File: src/rtl/restoring_divider_20bit_if.sv
// Purpose : operand/result bundle between the solver controller and the 20-bit divider.
// Latency : n/a (wires only).
// Backpressure: start is only honoured while busy is low; a refused start is simply lost.
//
// Signals:
//   start      controller -> divider  request, sampled only while idle
//   dividend   controller -> divider  signed numerator, sampled on the accepting edge
//   divisor    controller -> divider  signed denominator, sampled on the accepting edge
//   busy       divider -> controller  division in flight
//   done       divider -> controller  one-cycle pulse, results valid this cycle
//   quotient   divider -> controller  signed quotient, truncated toward zero
//   remainder  divider -> controller  signed remainder, sign of dividend (or zero)
//   dbz        divider -> controller  divide-by-zero flag for the last result
//   v          divider -> controller  overflow flag for the last result
interface restoring_divider_20bit_if;
    logic        start;
    logic [19:0] dividend;
    logic [19:0] divisor;
    logic        busy;
    logic        done;
    logic [19:0] quotient;
    logic [19:0] remainder;
    logic        dbz;
    logic        v;

    modport master (
        output start, dividend, divisor,
        input  busy, done, quotient, remainder, dbz, v
    );

    modport slave (
        input  start, dividend, divisor,
        output busy, done, quotient, remainder, dbz, v
    );
endinterface

File: src/rtl/restoring_divider_20bit.sv
// Purpose : 20-bit signed restoring divider, one quotient bit per cycle, with dbz/overflow flags.
// Latency : fixed 22 cycles from the accepting edge to the done cycle, including dbz/overflow.
// Backpressure: busy high while in flight; start during busy is dropped, not queued.
//
// Ports:
//   clk  rising-edge clock
//   rst  synchronous active-high reset; aborts any division and clears all results
//   bus  slave side of restoring_divider_20bit_if (start/operands in, busy/done/results out)
module restoring_divider_20bit (
    input  logic                        clk,
    input  logic                        rst,
    restoring_divider_20bit_if.slave    bus
);

    localparam logic [1:0] S_IDLE = 2'd0;
    localparam logic [1:0] S_CALC = 2'd1;
    localparam logic [1:0] S_FIX  = 2'd2;

    localparam logic [4:0] LAST_ITER = 5'd19;

    logic [1:0]  state_q,    state_d;
    logic [4:0]  cnt_q,      cnt_d;
    logic [19:0] rem_q,      rem_d;       // partial remainder magnitude
    logic [19:0] dvd_q,      dvd_d;       // dividend magnitude, shifted out as quotient bits shift in
    logic [19:0] dsr_q,      dsr_d;       // divisor magnitude
    logic [19:0] orig_q,     orig_d;      // raw dividend, returned as remainder on divide-by-zero
    logic        neg_dvd_q,  neg_dvd_d;
    logic        neg_dsr_q,  neg_dsr_d;
    logic        dbz_pend_q, dbz_pend_d;
    logic        ovf_pend_q, ovf_pend_d;
    logic        busy_q,     busy_d;
    logic        done_q,     done_d;
    logic [19:0] quo_q,      quo_d;
    logic [19:0] rmd_q,      rmd_d;
    logic        dbz_q,      dbz_d;
    logic        v_q,        v_d;

    // Unsigned 20-bit magnitudes: |-524288| = 0x80000 fits without a 21st bit
    // because the value is treated as unsigned from here on.
    logic [19:0] dvd_abs;
    logic [19:0] dsr_abs;
    assign dvd_abs = bus.dividend[19] ? (~bus.dividend + 20'd1) : bus.dividend;
    assign dsr_abs = bus.divisor[19]  ? (~bus.divisor  + 20'd1) : bus.divisor;

    // Shift step and trial subtract. With a non-zero divisor the partial
    // remainder stays below the divisor (<= 2^19), so the shifted value fits in
    // 20 bits and bit 20 of the 21-bit difference is a clean borrow flag.
    // A zero divisor produces garbage here, but those results are overridden in FIX.
    logic [20:0] rem_shift;
    logic [20:0] trial;
    logic        trial_ok;
    assign rem_shift = {rem_q, dvd_q[19]};
    assign trial     = rem_shift - {1'b0, dsr_q};
    assign trial_ok  = ~trial[20];

    // Sign fix-up of the magnitudes for the final result.
    logic [19:0] quo_signed;
    logic [19:0] rem_signed;
    assign quo_signed = (neg_dvd_q ^ neg_dsr_q) ? (~dvd_q + 20'd1) : dvd_q;
    assign rem_signed = neg_dvd_q ? (~rem_q + 20'd1) : rem_q;

    always_comb begin
        state_d    = state_q;
        cnt_d      = cnt_q;
        rem_d      = rem_q;
        dvd_d      = dvd_q;
        dsr_d      = dsr_q;
        orig_d     = orig_q;
        neg_dvd_d  = neg_dvd_q;
        neg_dsr_d  = neg_dsr_q;
        dbz_pend_d = dbz_pend_q;
        ovf_pend_d = ovf_pend_q;
        busy_d     = busy_q;
        done_d     = 1'b0;
        quo_d      = quo_q;
        rmd_d      = rmd_q;
        dbz_d      = dbz_q;
        v_d        = v_q;

        case (state_q)
            S_IDLE: begin
                if (bus.start) begin
                    neg_dvd_d  = bus.dividend[19];
                    neg_dsr_d  = bus.divisor[19];
                    dvd_d      = dvd_abs;
                    dsr_d      = dsr_abs;
                    orig_d     = bus.dividend;
                    rem_d      = 20'd0;
                    cnt_d      = 5'd0;
                    dbz_pend_d = (bus.divisor == 20'd0);
                    ovf_pend_d = (bus.dividend == 20'h80000) && (bus.divisor == 20'hFFFFF);
                    busy_d     = 1'b1;
                    state_d    = S_CALC;
                end
            end

            S_CALC: begin
                rem_d = trial_ok ? trial[19:0] : rem_shift[19:0];
                dvd_d = {dvd_q[18:0], trial_ok};
                cnt_d = cnt_q + 5'd1;
                if (cnt_q == LAST_ITER) begin
                    state_d = S_FIX;
                end
            end

            S_FIX: begin
                if (dbz_pend_q) begin
                    // Saturate toward the dividend's sign; hand the dividend back unchanged.
                    quo_d = neg_dvd_q ? 20'h80000 : 20'h7FFFF;
                    rmd_d = orig_q;
                    dbz_d = 1'b1;
                    v_d   = 1'b0;
                end else if (ovf_pend_q) begin
                    // -524288 / -1 has no 20-bit representation; saturate positive.
                    quo_d = 20'h7FFFF;
                    rmd_d = 20'd0;
                    dbz_d = 1'b0;
                    v_d   = 1'b1;
                end else begin
                    quo_d = quo_signed;
                    rmd_d = rem_signed;
                    dbz_d = 1'b0;
                    v_d   = 1'b0;
                end
                done_d  = 1'b1;
                busy_d  = 1'b0;
                state_d = S_IDLE;
            end

            default: begin
                busy_d  = 1'b0;
                state_d = S_IDLE;
            end
        endcase
    end

    always_ff @(posedge clk) begin
        if (rst) begin
            state_q    <= S_IDLE;
            cnt_q      <= 5'd0;
            rem_q      <= 20'd0;
            dvd_q      <= 20'd0;
            dsr_q      <= 20'd0;
            orig_q     <= 20'd0;
            neg_dvd_q  <= 1'b0;
            neg_dsr_q  <= 1'b0;
            dbz_pend_q <= 1'b0;
            ovf_pend_q <= 1'b0;
            busy_q     <= 1'b0;
            done_q     <= 1'b0;
            quo_q      <= 20'd0;
            rmd_q      <= 20'd0;
            dbz_q      <= 1'b0;
            v_q        <= 1'b0;
        end else begin
            state_q    <= state_d;
            cnt_q      <= cnt_d;
            rem_q      <= rem_d;
            dvd_q      <= dvd_d;
            dsr_q      <= dsr_d;
            orig_q     <= orig_d;
            neg_dvd_q  <= neg_dvd_d;
            neg_dsr_q  <= neg_dsr_d;
            dbz_pend_q <= dbz_pend_d;
            ovf_pend_q <= ovf_pend_d;
            busy_q     <= busy_d;
            done_q     <= done_d;
            quo_q      <= quo_d;
            rmd_q      <= rmd_d;
            dbz_q      <= dbz_d;
            v_q        <= v_d;
        end
    end

    assign bus.busy      = busy_q;
    assign bus.done      = done_q;
    assign bus.quotient  = quo_q;
    assign bus.remainder = rmd_q;
    assign bus.dbz       = dbz_q;
    assign bus.v         = v_q;

endmodule

File: src/flat_wrapper.sv
// flat-port wrapper written by rule: the top's interface ports become plain ports
module restoring_divider_20bit_flat 
  (clk, rst, bus_start, bus_dividend, bus_divisor, bus_busy, bus_done, bus_quotient, bus_remainder, bus_dbz, bus_v);
  restoring_divider_20bit_if bus_i ();
  input  logic clk;
  input  logic rst;
  input wire logic [$bits(bus_i.start)-1:0] bus_start;
  input wire logic [$bits(bus_i.dividend)-1:0] bus_dividend;
  input wire logic [$bits(bus_i.divisor)-1:0] bus_divisor;
  output wire logic [$bits(bus_i.busy)-1:0] bus_busy;
  output wire logic [$bits(bus_i.done)-1:0] bus_done;
  output wire logic [$bits(bus_i.quotient)-1:0] bus_quotient;
  output wire logic [$bits(bus_i.remainder)-1:0] bus_remainder;
  output wire logic [$bits(bus_i.dbz)-1:0] bus_dbz;
  output wire logic [$bits(bus_i.v)-1:0] bus_v;
  assign bus_i.start = bus_start;
  assign bus_i.dividend = bus_dividend;
  assign bus_i.divisor = bus_divisor;
  assign bus_busy = bus_i.busy;
  assign bus_done = bus_i.done;
  assign bus_quotient = bus_i.quotient;
  assign bus_remainder = bus_i.remainder;
  assign bus_dbz = bus_i.dbz;
  assign bus_v = bus_i.v;
  restoring_divider_20bit u_core (.clk(clk), .rst(rst), .bus(bus_i));
endmodule
File: config.mk
export PLATFORM = ihp-sg13g2
export DESIGN_NAME = restoring_divider_20bit_flat
export DESIGN_NICKNAME = d
export VERILOG_FILES = /design/src/rtl/restoring_divider_20bit_if.sv /design/src/rtl/restoring_divider_20bit.sv /design/src/flat_wrapper.sv
export SDC_FILE = /design/constraint.sdc
export NUM_CORES = 1
export LEC_CHECK = 0
export ABC_AREA = 1
export BUFFER_PORTS_ARGS = -buffer_cell sg13g2_buf_2
export CORE_MARGIN = 22
export CORE_UTILIZATION = 65
export DETAILED_ROUTE_END_ITERATION = 8
export PLACE_DENSITY = 0.93
export SYNTH_ARGS = -nofsm -noshare
export SYNTH_HDL_FRONTEND = slang
export SYNTH_SLANG_ARGS = --single-unit
File: constraint.sdc
create_clock -name clk -period 5.9 [get_ports clk]
set_input_delay 0 -clock clk [delete_from_list [all_inputs] [get_ports clk]]
set_output_delay 0 -clock clk [all_outputs]
set_load 0.01 [all_outputs]
==> out/qor.yml, run 1 <==
run_status:
  outcome: "complete, but fails checks"
  violations: "fanout limit"
timing:
  setup_slack_ns: 2.904
  setup_viol: 0
  drv_fanout: 1
  max_freq_mhz: 333.8
  fin_crit_ns: 2.996
  relSlewSlack: 0.8268
  worst_pin_slew_ns: 0.4342
  fin_hold_ws_ns: 0.01619
  slew_violations: 0
  rsz0062_at_grt: "false"
  timing.final.hold_violations: 0
  finalCritPeriodShare: 0.5078
  finalSetupTns_ns: 0
  fin_skew_ns: 0.008117
die:
  rows: 40
  fp.dieArea_um2: 38940
  design.core.area_um2: 23150
  ioPinCount: 87
  start_util: 0.6600
  die-height_um: 197.3
  n_tap_cell: 0
  die_x_um: 197.3
critical_path:
  reg2reg_slack_ns: 2.95
  cp-end-kind: "flip-flop"
  crit_slowest_cell: "dlygate4sd3_1"
  required_ns: 6.14
  crit_path_cell_trace: "dlygate4sd3_1 -> buf_2 -> nor2_1 -> nand3_1 -> nor2_1 -> inv_1 -> nor2_2 -> inv_1 -> nor3_1 -> nand2_2 -> nor2_1 -> inv_1 -> nor3_2 -> nand3_1 -> nor2_1 -> inv_1 -> nor2_2 -> inv_1 -> nor3_2 -> dlygate4sd3_1 -> nand3_1 -> dlygate4sd3_1 -> o21ai_1"
  path_max_fanout: 4
  cp_num_buf_inv: 9
  crit_type: "input pin to flip-flop"
  cpMostUsedCell: "inv_1"
  cp_data_arrival_time_ns: 3.23
  critPathMaxStageDelay_ns: 0.43
  critical-path-top-delay-family: "buffers and inverters"
  startpoint_type: "input pin"
power_and_ir_drop:
  p_per_area_nw_per_um2: 152.2
  vdd_drop_max_mv: 2.415
  p_leak_uw: 0.4154
logic_synthesis:
  seq_area_frac_synth: 0.4296
  ys_ff_latch: 134
  synth_warnings: 1
  netlist_area_um2: 15280
  synth_area_leaders: "dfrbpq_1, nand2_1, a21oi_1, o21ai_1, nand3_1"
  synthDominantCellAreaShare: 0.4296
  synthCells: 1113
  syn_area_per_cell_um2: 13.73
  yosysUniqueCellTypes: 35
  synth_area_leader_cell: "dfrbpq_1"
clock_network:
  clock-sinks: 134
  htree_levels: 5
  tritoncts: "built"
  cts.repair.resized: 0
  clkLatencyLatePin_ns: 0.37
  numCtsBuffers: 49
  clockBufferDepth: 3
  root_buffer: "buf_8"
  clkTransAtPathRegs_ns: 0.03
drt:
  drt_iter0_markers: 782
  drtPass1Iterations: 5
  wl_metal3_mm: 14.70
  dr_wl_metal4_mm: 3.037
  antenna_left: 0
  wl_per_cell_um: 25.09
  avgViaCountPerCell: 6.221
  vias: 8971
  route.detailed.drc: 0
  route.layer.metal2.wl_mm: 18.34
  wirelength_mm: 36.18
layout:
  nets: 1481
  diodes: 0
  syn_to_final_growth_pct: 25.22
  drive_above_1_share: 0.1436
  utilization: 0.8265
  finalNonFillerCells: 1442
grt:
  overflow: 0
  grt_pass1_vias: 8185
  grtUsageTotal: 0.1231
  antenna_found_initial: 0
  grt_max_degree: 17
  grt_pass1_wl_mm: 55.86
placed_design:
  gp_congestion: 0.5766
  dp_hpwl_mm: 24.73
  port_buffers: 86
  placed_cells: 1336
  post-place-ws_ns: 3.065
run:
  cap_violations: 0
min_path:
  hp-class: "input pin to flip-flop"
-- cells by family (layout without fill, tap and decap cells) --
kind of cell	after synthesis	count (layout)	synth area share
simple gates	435	435	0.2364
compound gates	339	339	0.2150
buf+inv	177	373	0.09286
flops	134	134	0.4296
xor+xnor	27	27	0.02565
other cells	1	134	0.0004750
-- final timing paths --
path / start / end / cells past startpoint
min: bus_dividend[19] / u_core.dvd_q[17] / 5
max: bus_divisor[1] / u_core.dsr_q[19] / 23
max reg2reg: u_core.rem_q[1] / u_core.rem_q[4] / 27
min reg2reg: u_core.cnt_q[4] / u_core.cnt_q[4] / 1
-- sequential cells by signal, summed over array words and instances, names as in the netlist, 2 cells and up --
name                  cells
u_core.bus.quotient      20
u_core.bus.remainder     20
u_core.dsr_q             20
u_core.dvd_q             20
u_core.orig_q            20
u_core.rem_q             20
u_core.cnt_q              5
u_core.state_q            2
-- cell usage after synthesis, drive strengths merged --
library cell  number
nand2            201
a21oi            175
o21ai            136
dfrbpq           134
inv              111
nor2              83
buf               66
nand3             64
nand2b            44
a22oi             23
xnor2             19
nor3              13
and2              12
xor2               8
nand3b             6
nand4              5
nor2b              4
a21o               3
a221oi             2
nor4               1
or2                1
or3                1
tiehi              1
-- cells in the final DEF (no fill, tap or decap), drive strengths merged, types with 44 or more instances in the layout --
cell type	instances
a21oi	175
buf	205
dfrbpq	134
dlygate4sd3	51
inv	117
nand2	201
nand2b	44
nand3	64
nor2	83
o21ai	136
tiehi	134
-- layer usage --
layer	up-vias	GRT usage	part of all wire
Metal1	4324	-	-
Metal2	4088	0.3319	0.51
Metal3	545	0.1725	0.41
Metal4	14	0.006896	0.084
Metal5	-	0.0004500	0.0027
-- area by class of cell --
cell class | count | area, um2
multi-input cells | 801 | 7290
flip-flops and latches | 134 | 6565
fillers | 796 | 4017
repair buffers | 207 | 2121
clock buffers | 49 | 1504
tie cells | 134 | 972.5
inverters | 111 | 649.6
clock inverters | 6 | 32.66
-- power breakdown --
part           switching (uW)  internal [uW]
registers                38.8           1300
clock network             345            806
logic                     268            157
-- worst reg2reg max path: stages, from the launching register on --
cell and delay [ns]:
dfrbpq_1 0.26, xnor2_1 0.15, nor2b_2 0.14, nor2b_2 0.06, nand2_2 0.04, nand3_1 0.11
nand2_1 0.07, nand3_1 0.09, nand2_1 0.06, nand3_1 0.10, nand2_1 0.07, nand3_1 0.10
nand2_1 0.06, nand3_1 0.11, nand2_1 0.07, nand3_1 0.10, nand2_2 0.06, nand2_2 0.05
nand2_2 0.04, nand2_1 0.06, nand3_1 0.06, nand2_2 0.12, nand2_2 0.11, buf_1 0.21
buf_1 0.27, nor2_2 0.07, a21oi_1 0.09, a21oi_1 0.09
-- repair_timing --
item	in CTS	in global routing
hold buffers	51	0
endpoints found under the hold margin	63	0
setup buffers	0	0
-- per-stage QoR --
stage,total power [uW],area (um2)
after global routing,2997,19130
after CTS,2890,19130
after global placement,1707,16770
final,2911,19130
after detailed placement,1722,16770
after floorplan,1656,16250
Power figures use the tool's default switching activity.
==> run 2, diff against run 1 <==
Settings changed: CORE_UTILIZATION 65 to 60, PLACE_DENSITY 0.93 to 0.87.
Clock period 5.9 ns to 2.9 ns, I/O delays scaled along.
==> out/qor.yml, run 2 (synthesis gave the netlist of run 1 again) <==
die:
  design.core.area_um2: 25300  # +9.3%
  die_x_um: 203.6  # +3.2%
  ioPinCount: 87  # unchanged
  n_tap_cell: 0  # unchanged
  fp.dieArea_um2: 41450  # +6.4%
  start_util: 0.6040  # -0.05604
  rows: 42  # +5.0%
  die-height_um: 203.6  # +3.2%
drt:
  wl_per_cell_um: 23.04  # -8.1%
  drt_iter0_markers: 577  # -26%
  route.detailed.drc: 0  # unchanged
  vias: 8472  # -5.6%
  antenna_left: 0  # unchanged
  avgViaCountPerCell: 5.811  # -6.6%
  wirelength_mm: 33.60  # -7.1%
  drtPass1Iterations: 4  # -1
min_path:
  min_from: "bus_start"
  whs_path_depth: 4  # -1
  min_to: "u_core.dsr_q[17]"
  hp-class: "input pin to flip-flop"
clock_network:
  root_buffer: "buf_8"
  clkLatencyLatePin_ns: 0.37  # about the same
  clkTransAtPathRegs_ns: 0.02  # about the same
  htree_levels: 5  # unchanged
  numCtsBuffers: 49  # unchanged
  tritoncts: "built"
  clock-sinks: 134  # unchanged
  clockBufferDepth: 3  # unchanged
layout:
  diodes: 0  # unchanged
  final_common_cell: "nand2_1"
  multiInputGateArea_um2: 7312  # +0.30%
  drive_above_1_share: 0.1475  # +0.003912
  design_area_um2: 19300  # +0.84%
  fillCellCount: 1095  # +38%
  syn_to_final_growth_pct: 26.28
  nets: 1497  # +1.1%
  final_cell_mix: "nand2_1, a21oi_1, o21ai_1"
  seqCellArea_um2: 6565  # unchanged
grt:
  grtUsageTotal: 0.1073  # -0.01582
  grt_pass1_wl_mm: 52.71  # -5.6%
  antenna_found_initial: 0  # unchanged
  overflow: 0  # unchanged
  grt_pass1_vias: 8276  # +1.1%
  grt_max_degree: 17  # unchanged
critical_path:
  r2r-end: "u_core.rem_q[8]"
  reg2reg_depth: 25  # -7.4%
  critical-path-top-delay-family: "simple AND/OR/NAND/NOR gates"
  required_ns: 3.13  # -3.01 ns
  crit_slowest_cell: "dfrbpq_1"
  path_max_fanout: 8  # +4
  cpMostUsedCell: "nand3_1"
  cp_num_buf_inv: 1  # -8
  critPathMaxStageDelay_ns: 0.25  # -0.18 ns
  cp_data_arrival_time_ns: 2.86  # -0.37 ns
  startpoint_type: "flip-flop"
  reg2reg_slack_ns: 0.27  # -2.68 ns
  cp-end-kind: "flip-flop"
  reg2reg_from: "u_core.rem_q[1]"
  crit_type: "flip-flop to flip-flop"
power_and_ir_drop:
  vdd_drop_max_mv: 6.788  # +180%
  p_per_area_nw_per_um2: 304.9  # +100%
  p_leak_uw: 0.5120  # +23%
placed_design:
  port_buffers: 86  # unchanged
  placed_area_um2: 16800  # +0.18%
  gp_congestion: 0.5494  # -4.7%
  dp_hpwl_mm: 24.19  # -2.2%
timing:
  finalCritPeriodShare: 0.9060
  rsz0062_at_grt: "false"
  fin_crit_ns: 2.627
  relSlewSlack: 0.8224  # -0.004438
  finalSetupTns_ns: 0  # unchanged
  slew_violations: 0  # unchanged
  worst_pin_slew_ns: 0.4453  # +0.01113 ns
  max_freq_mhz: 380.6
  setup_viol: 0  # unchanged
  timing.final.hold_violations: 0  # unchanged
  fin_skew_ns: 0.005992  # -0.002125 ns
  drv_fanout: 1  # unchanged
run_status:
  violations: "fanout limit"
  outcome: "complete, but fails checks"
run:
  cap_violations: 0  # unchanged
==> run 2: cell types whose count changed in the layout (fill, tap and decap cells not counted) <==
cell / delta
nor2_1: -4
buf_2: +3
dlygate4sd3_1: +2
nor2_2: +4
buf_1: +11
nor3_2: +1
nor3_1: -1
==> run 2: power breakdown <==
group | internal [uW] | switching, uW
Sequential | 2640 | 74.7
Combinational | 328 | 524
Clock | 1640 | 676
==> run 2: routing by layer <==
metal / vias to the layer above / wire [um] / GRT usage
Metal5: - / 51 / 0
Metal4: 6 / 1980 / 0.004063
Metal3: 332 / 13940 / 0.1600
Metal2: 3785 / 17630 / 0.2794
Metal1: 4349 / - / -
==> run 2: cell type report <==
type | instances | share of cell area
repair buffers | 223 | 0.1172
flip-flops and latches | 134 | 0.3402
clock buffers | 49 | 0.07795
clock inverters | 6 | 0.001693
multi-input cells | 801 | 0.3789
inverters | 111 | 0.03366
tie cells | 134 | 0.05040
==> run 2: through the flow <==
stage	setup slack [ns]	power, uW	hold slack, ns	utilization	std cells
3_3_place_gp	0.3978	3476	0.1946	0.6639	1340
6_report	0.2726	5883	0.06207	0.7627	1458
4_1_cts	0.07259	5861	0.03995	0.7595	1449
2_1_floorplan	0.7115	3369	0.09939	-	1246
5_1_grt	0.007791	6083	0.07935	0.7627	1458
3_5_place_dp	0.3033	3496	0.1981	0.6639	1340
==> run 2: how the worst max path moves through the flow <==
stage	start	endpoint	slack, ns	depth (start not counted)
3_3_place_gp	u_core.rem_q[1]	u_core.rem_q[7]	0.40	25
3_5_place_dp	u_core.rem_q[1]	u_core.rem_q[6]	0.30	25
5_1_grt	u_core.rem_q[1]	u_core.rem_q[8]	0.008	25
6_report	u_core.rem_q[1]	u_core.rem_q[8]	0.27	25
4_1_cts	bus_divisor[0]	u_core.dsr_q[19]	0.07	23
2_1_floorplan	u_core.rem_q[1]	u_core.dvd_q[0]	0.71	28
==> run 2: repair_timing <==
action	4_1_cts	5_1_grt
endpoints found under the setup margin	0	15
resized for setup	0	7
hold buffers	54	0
endpoints found under the hold margin	63	0
setup buffers	0	10
==> run 2: worst min-delay path, delay by kind of cell <==
| kind | cells | cell delay [ns] |
|---|---|---|
| AND/OR/NAND/NOR | 2 | 0.20 |
| AO/OA/AOI/OAI | 1 | 0.11 |
| buffers and inverters | 1 | 0.06 |
==> run 3, diff against run 2 <==
Settings changed: CORE_UTILIZATION 60 to 45, PLACE_DENSITY 0.87 to 0.69.
==> out/qor.yml, run 3 (synthesis gave the netlist of run 1 again) <==
run_status:
  outcome: "complete, but fails checks"
  violations: "fanout limit"
placed_design:
  dp_hpwl_mm: 25.44  # +5.2%
  placed_cells: 1341  # +0.075%
  port_buffers: 86  # unchanged
  gp_congestion: 0.5343  # -2.7%
power_and_ir_drop:
  vdd_drop_max_mv: 8.104  # +19%
  p_per_area_nw_per_um2: 305.2  # +0.11%
  p_leak_uw: 0.9832  # +92%
timing:
  finalSetupTns_ns: 0  # unchanged
  max_freq_mhz: 386.8  # +1.6%
  relSlewSlack: 0.8281  # +0.005708
  drv_fanout: 1  # unchanged
  rsz0062_at_grt: "false"
  slew_violations: 0  # unchanged
  timing.final.hold_violations: 0  # unchanged
  fin_crit_ns: 2.585  # -0.04236 ns
  worst_pin_slew_ns: 0.4310  # -0.01431 ns
  finalCritPeriodShare: 0.8914  # -0.01461
  setup_viol: 0  # unchanged
  fin_skew_ns: 0.005802  # -0.0001896 ns
clock_network:
  tritoncts: "built"
  numCtsBuffers: 49  # unchanged
  root_buffer: "buf_8"
  clockBufferDepth: 3  # unchanged
  clock-sinks: 134  # unchanged
  clkTransAtPathRegs_ns: 0.03  # about the same
  clkLatencyLatePin_ns: 0.37  # about the same
  htree_levels: 5  # unchanged
critical_path:
  required_ns: 3.14  # about the same
  cp-end-kind: "flip-flop"
  startpoint_type: "flip-flop"
  cp_data_arrival_time_ns: 2.82  # -0.04 ns
  crit_type: "flip-flop to flip-flop"
  path_max_fanout: 8  # unchanged
drt:
  wl_per_cell_um: 22.52  # -2.3%
  route.detailed.drc: 0  # unchanged
  antenna_left: 0  # unchanged
  vias: 8062  # -4.8%
  drt_iter0_markers: 381  # -34%
  wirelength_mm: 32.84  # -2.3%
  avgViaCountPerCell: 5.529  # -4.8%
  drtPass1Iterations: 4  # unchanged
layout:
  syn_to_final_growth_pct: 26.42
  final_cell_mix: "nand2_1, a21oi_1, o21ai_1"
  drive_above_1_share: 0.1461  # -0.001372
  seqCellArea_um2: 6565  # unchanged
  fillCellCount: 1888  # +72%
  multiInputGateArea_um2: 7308  # about the same
  nets: 1497  # unchanged
  final_common_cell: "nand2_1"
  utilization: 0.5791  # -0.1835
  diodes: 0  # unchanged
  finalNonFillerCells: 1458  # unchanged
grt:
  grt_most_used_layer: "Metal2"
  grt_pass1_wl_mm: 51.43  # -2.4%
  grt_max_degree: 17  # unchanged
  overflow: 0  # unchanged
  grtUsageTotal: 0.08469  # -0.02262
  grt_pass1_vias: 8096  # -2.2%
  antenna_found_initial: 0  # unchanged
  metal4_usage: 0.001107  # -0.002956
  use_metal2: 0.2050  # -0.07440
  grtUsagemetal3: 0.1398  # -0.02016
die:
  ioPinCount: 87  # unchanged
  die-height_um: 228.3  # +12%
  fp.dieArea_um2: 52110  # +26%
  die_x_um: 228.3  # +12%
  rows: 48  # +14%
  n_tap_cell: 0  # unchanged
  design.core.area_um2: 33360  # +32%
  start_util: 0.4581  # -0.1459
min_path:
  hp-class: "input pin to flip-flop"
run:
  cap_violations: 0  # unchanged
[run 3: area by class of cell]
| class | instances | share of cell area |
|---|---|---|
| clock buffer | 49 | 0.07786 |
| clock inverter | 6 | 0.001691 |
| sequential | 134 | 0.3398 |
| multi-input combinational | 801 | 0.3783 |
| tie | 134 | 0.05034 |
| inverter | 111 | 0.03362 |
| timing repair buffer | 223 | 0.1183 |
[run 3: per-stage QoR]
step / setup slack, ns / cell area, um2 / hold WS, ns / total power (uW)
finish: 0.3150 / 19320 / 0.03130 / 5896
global route: 0.01170 / 19320 / 0.03672 / 6107
CTS: 0.01208 / 19270 / 0.009014 / 5890
detailed placement: 0.2667 / 16800 / 0.1958 / 3509
global placement: 0.3760 / 16800 / 0.1914 / 3497
floorplan: 0.7115 / 16250 / 0.09939 / 3369
[run 3: report_power, final]
part / switching [uW] / internal, uW / total [uW]
sequential: 75.4 / 2640 / 2720
clock: 691 / 1640 / 2330
combinational: 517 / 331 / 848
total: 1280 / 4610 / 5900
[run 3: path summary, 6_finish.rpt]
path	startpoint	end	slack (ns)	cells past startpoint
hold reg to reg	u_core.cnt_q[4]	u_core.cnt_q[4]	0.29	1
setup reg to reg	u_core.rem_q[1]	u_core.rem_q[6]	0.31	27
hold / removal	bus_start	u_core.ovf_pend_q	0.03	5
setup / recovery	u_core.rem_q[1]	u_core.rem_q[6]	0.31	27
[run 3: layer usage]
| layer | up-vias | wire length, um | share of wire |
|---|---|---|---|
| Metal3 | 139 | 15040 | 0.46 |
| Metal1 | 4345 | - | - |
| Metal2 | 3578 | 16980 | 0.52 |
| Metal5 | - | 0 | 0 |
| Metal4 | 0 | 823 | 0.025 |
[run 3: what timing repair did]
item | 4_1_cts | 5_1_grt
gates resized for setup | 0 | 6
setup endpoints to repair | 0 | 11
setup buffers | 0 | 6
endpoints found under the hold margin | 62 | 0
hold buffers | 57 | 0
[run 3: worst max-delay path, stage by stage, from the launching register on]
cell and delay (ns):
dfrbpq_1 0.25, xnor2_1 0.16, nor2b_2 0.15, nor2b_2 0.05, nand2_2 0.04, nand3_1 0.09, nand2_1 0.06, nand3_1 0.09
nand2_1 0.07, nand3_1 0.09, nand2_1 0.07, nand3_1 0.10, nand2_1 0.07, nand3_1 0.10, nand2_1 0.06, nand3_1 0.10
nand2_2 0.06, nand2_2 0.05, nand2_2 0.04, nand2_1 0.07, nand2_1 0.04, nand2_1 0.06, nand2_2 0.07, nand2_2 0.14
buf_2 0.18, nor2_2 0.07, a21oi_1 0.05, a21oi_1 0.09
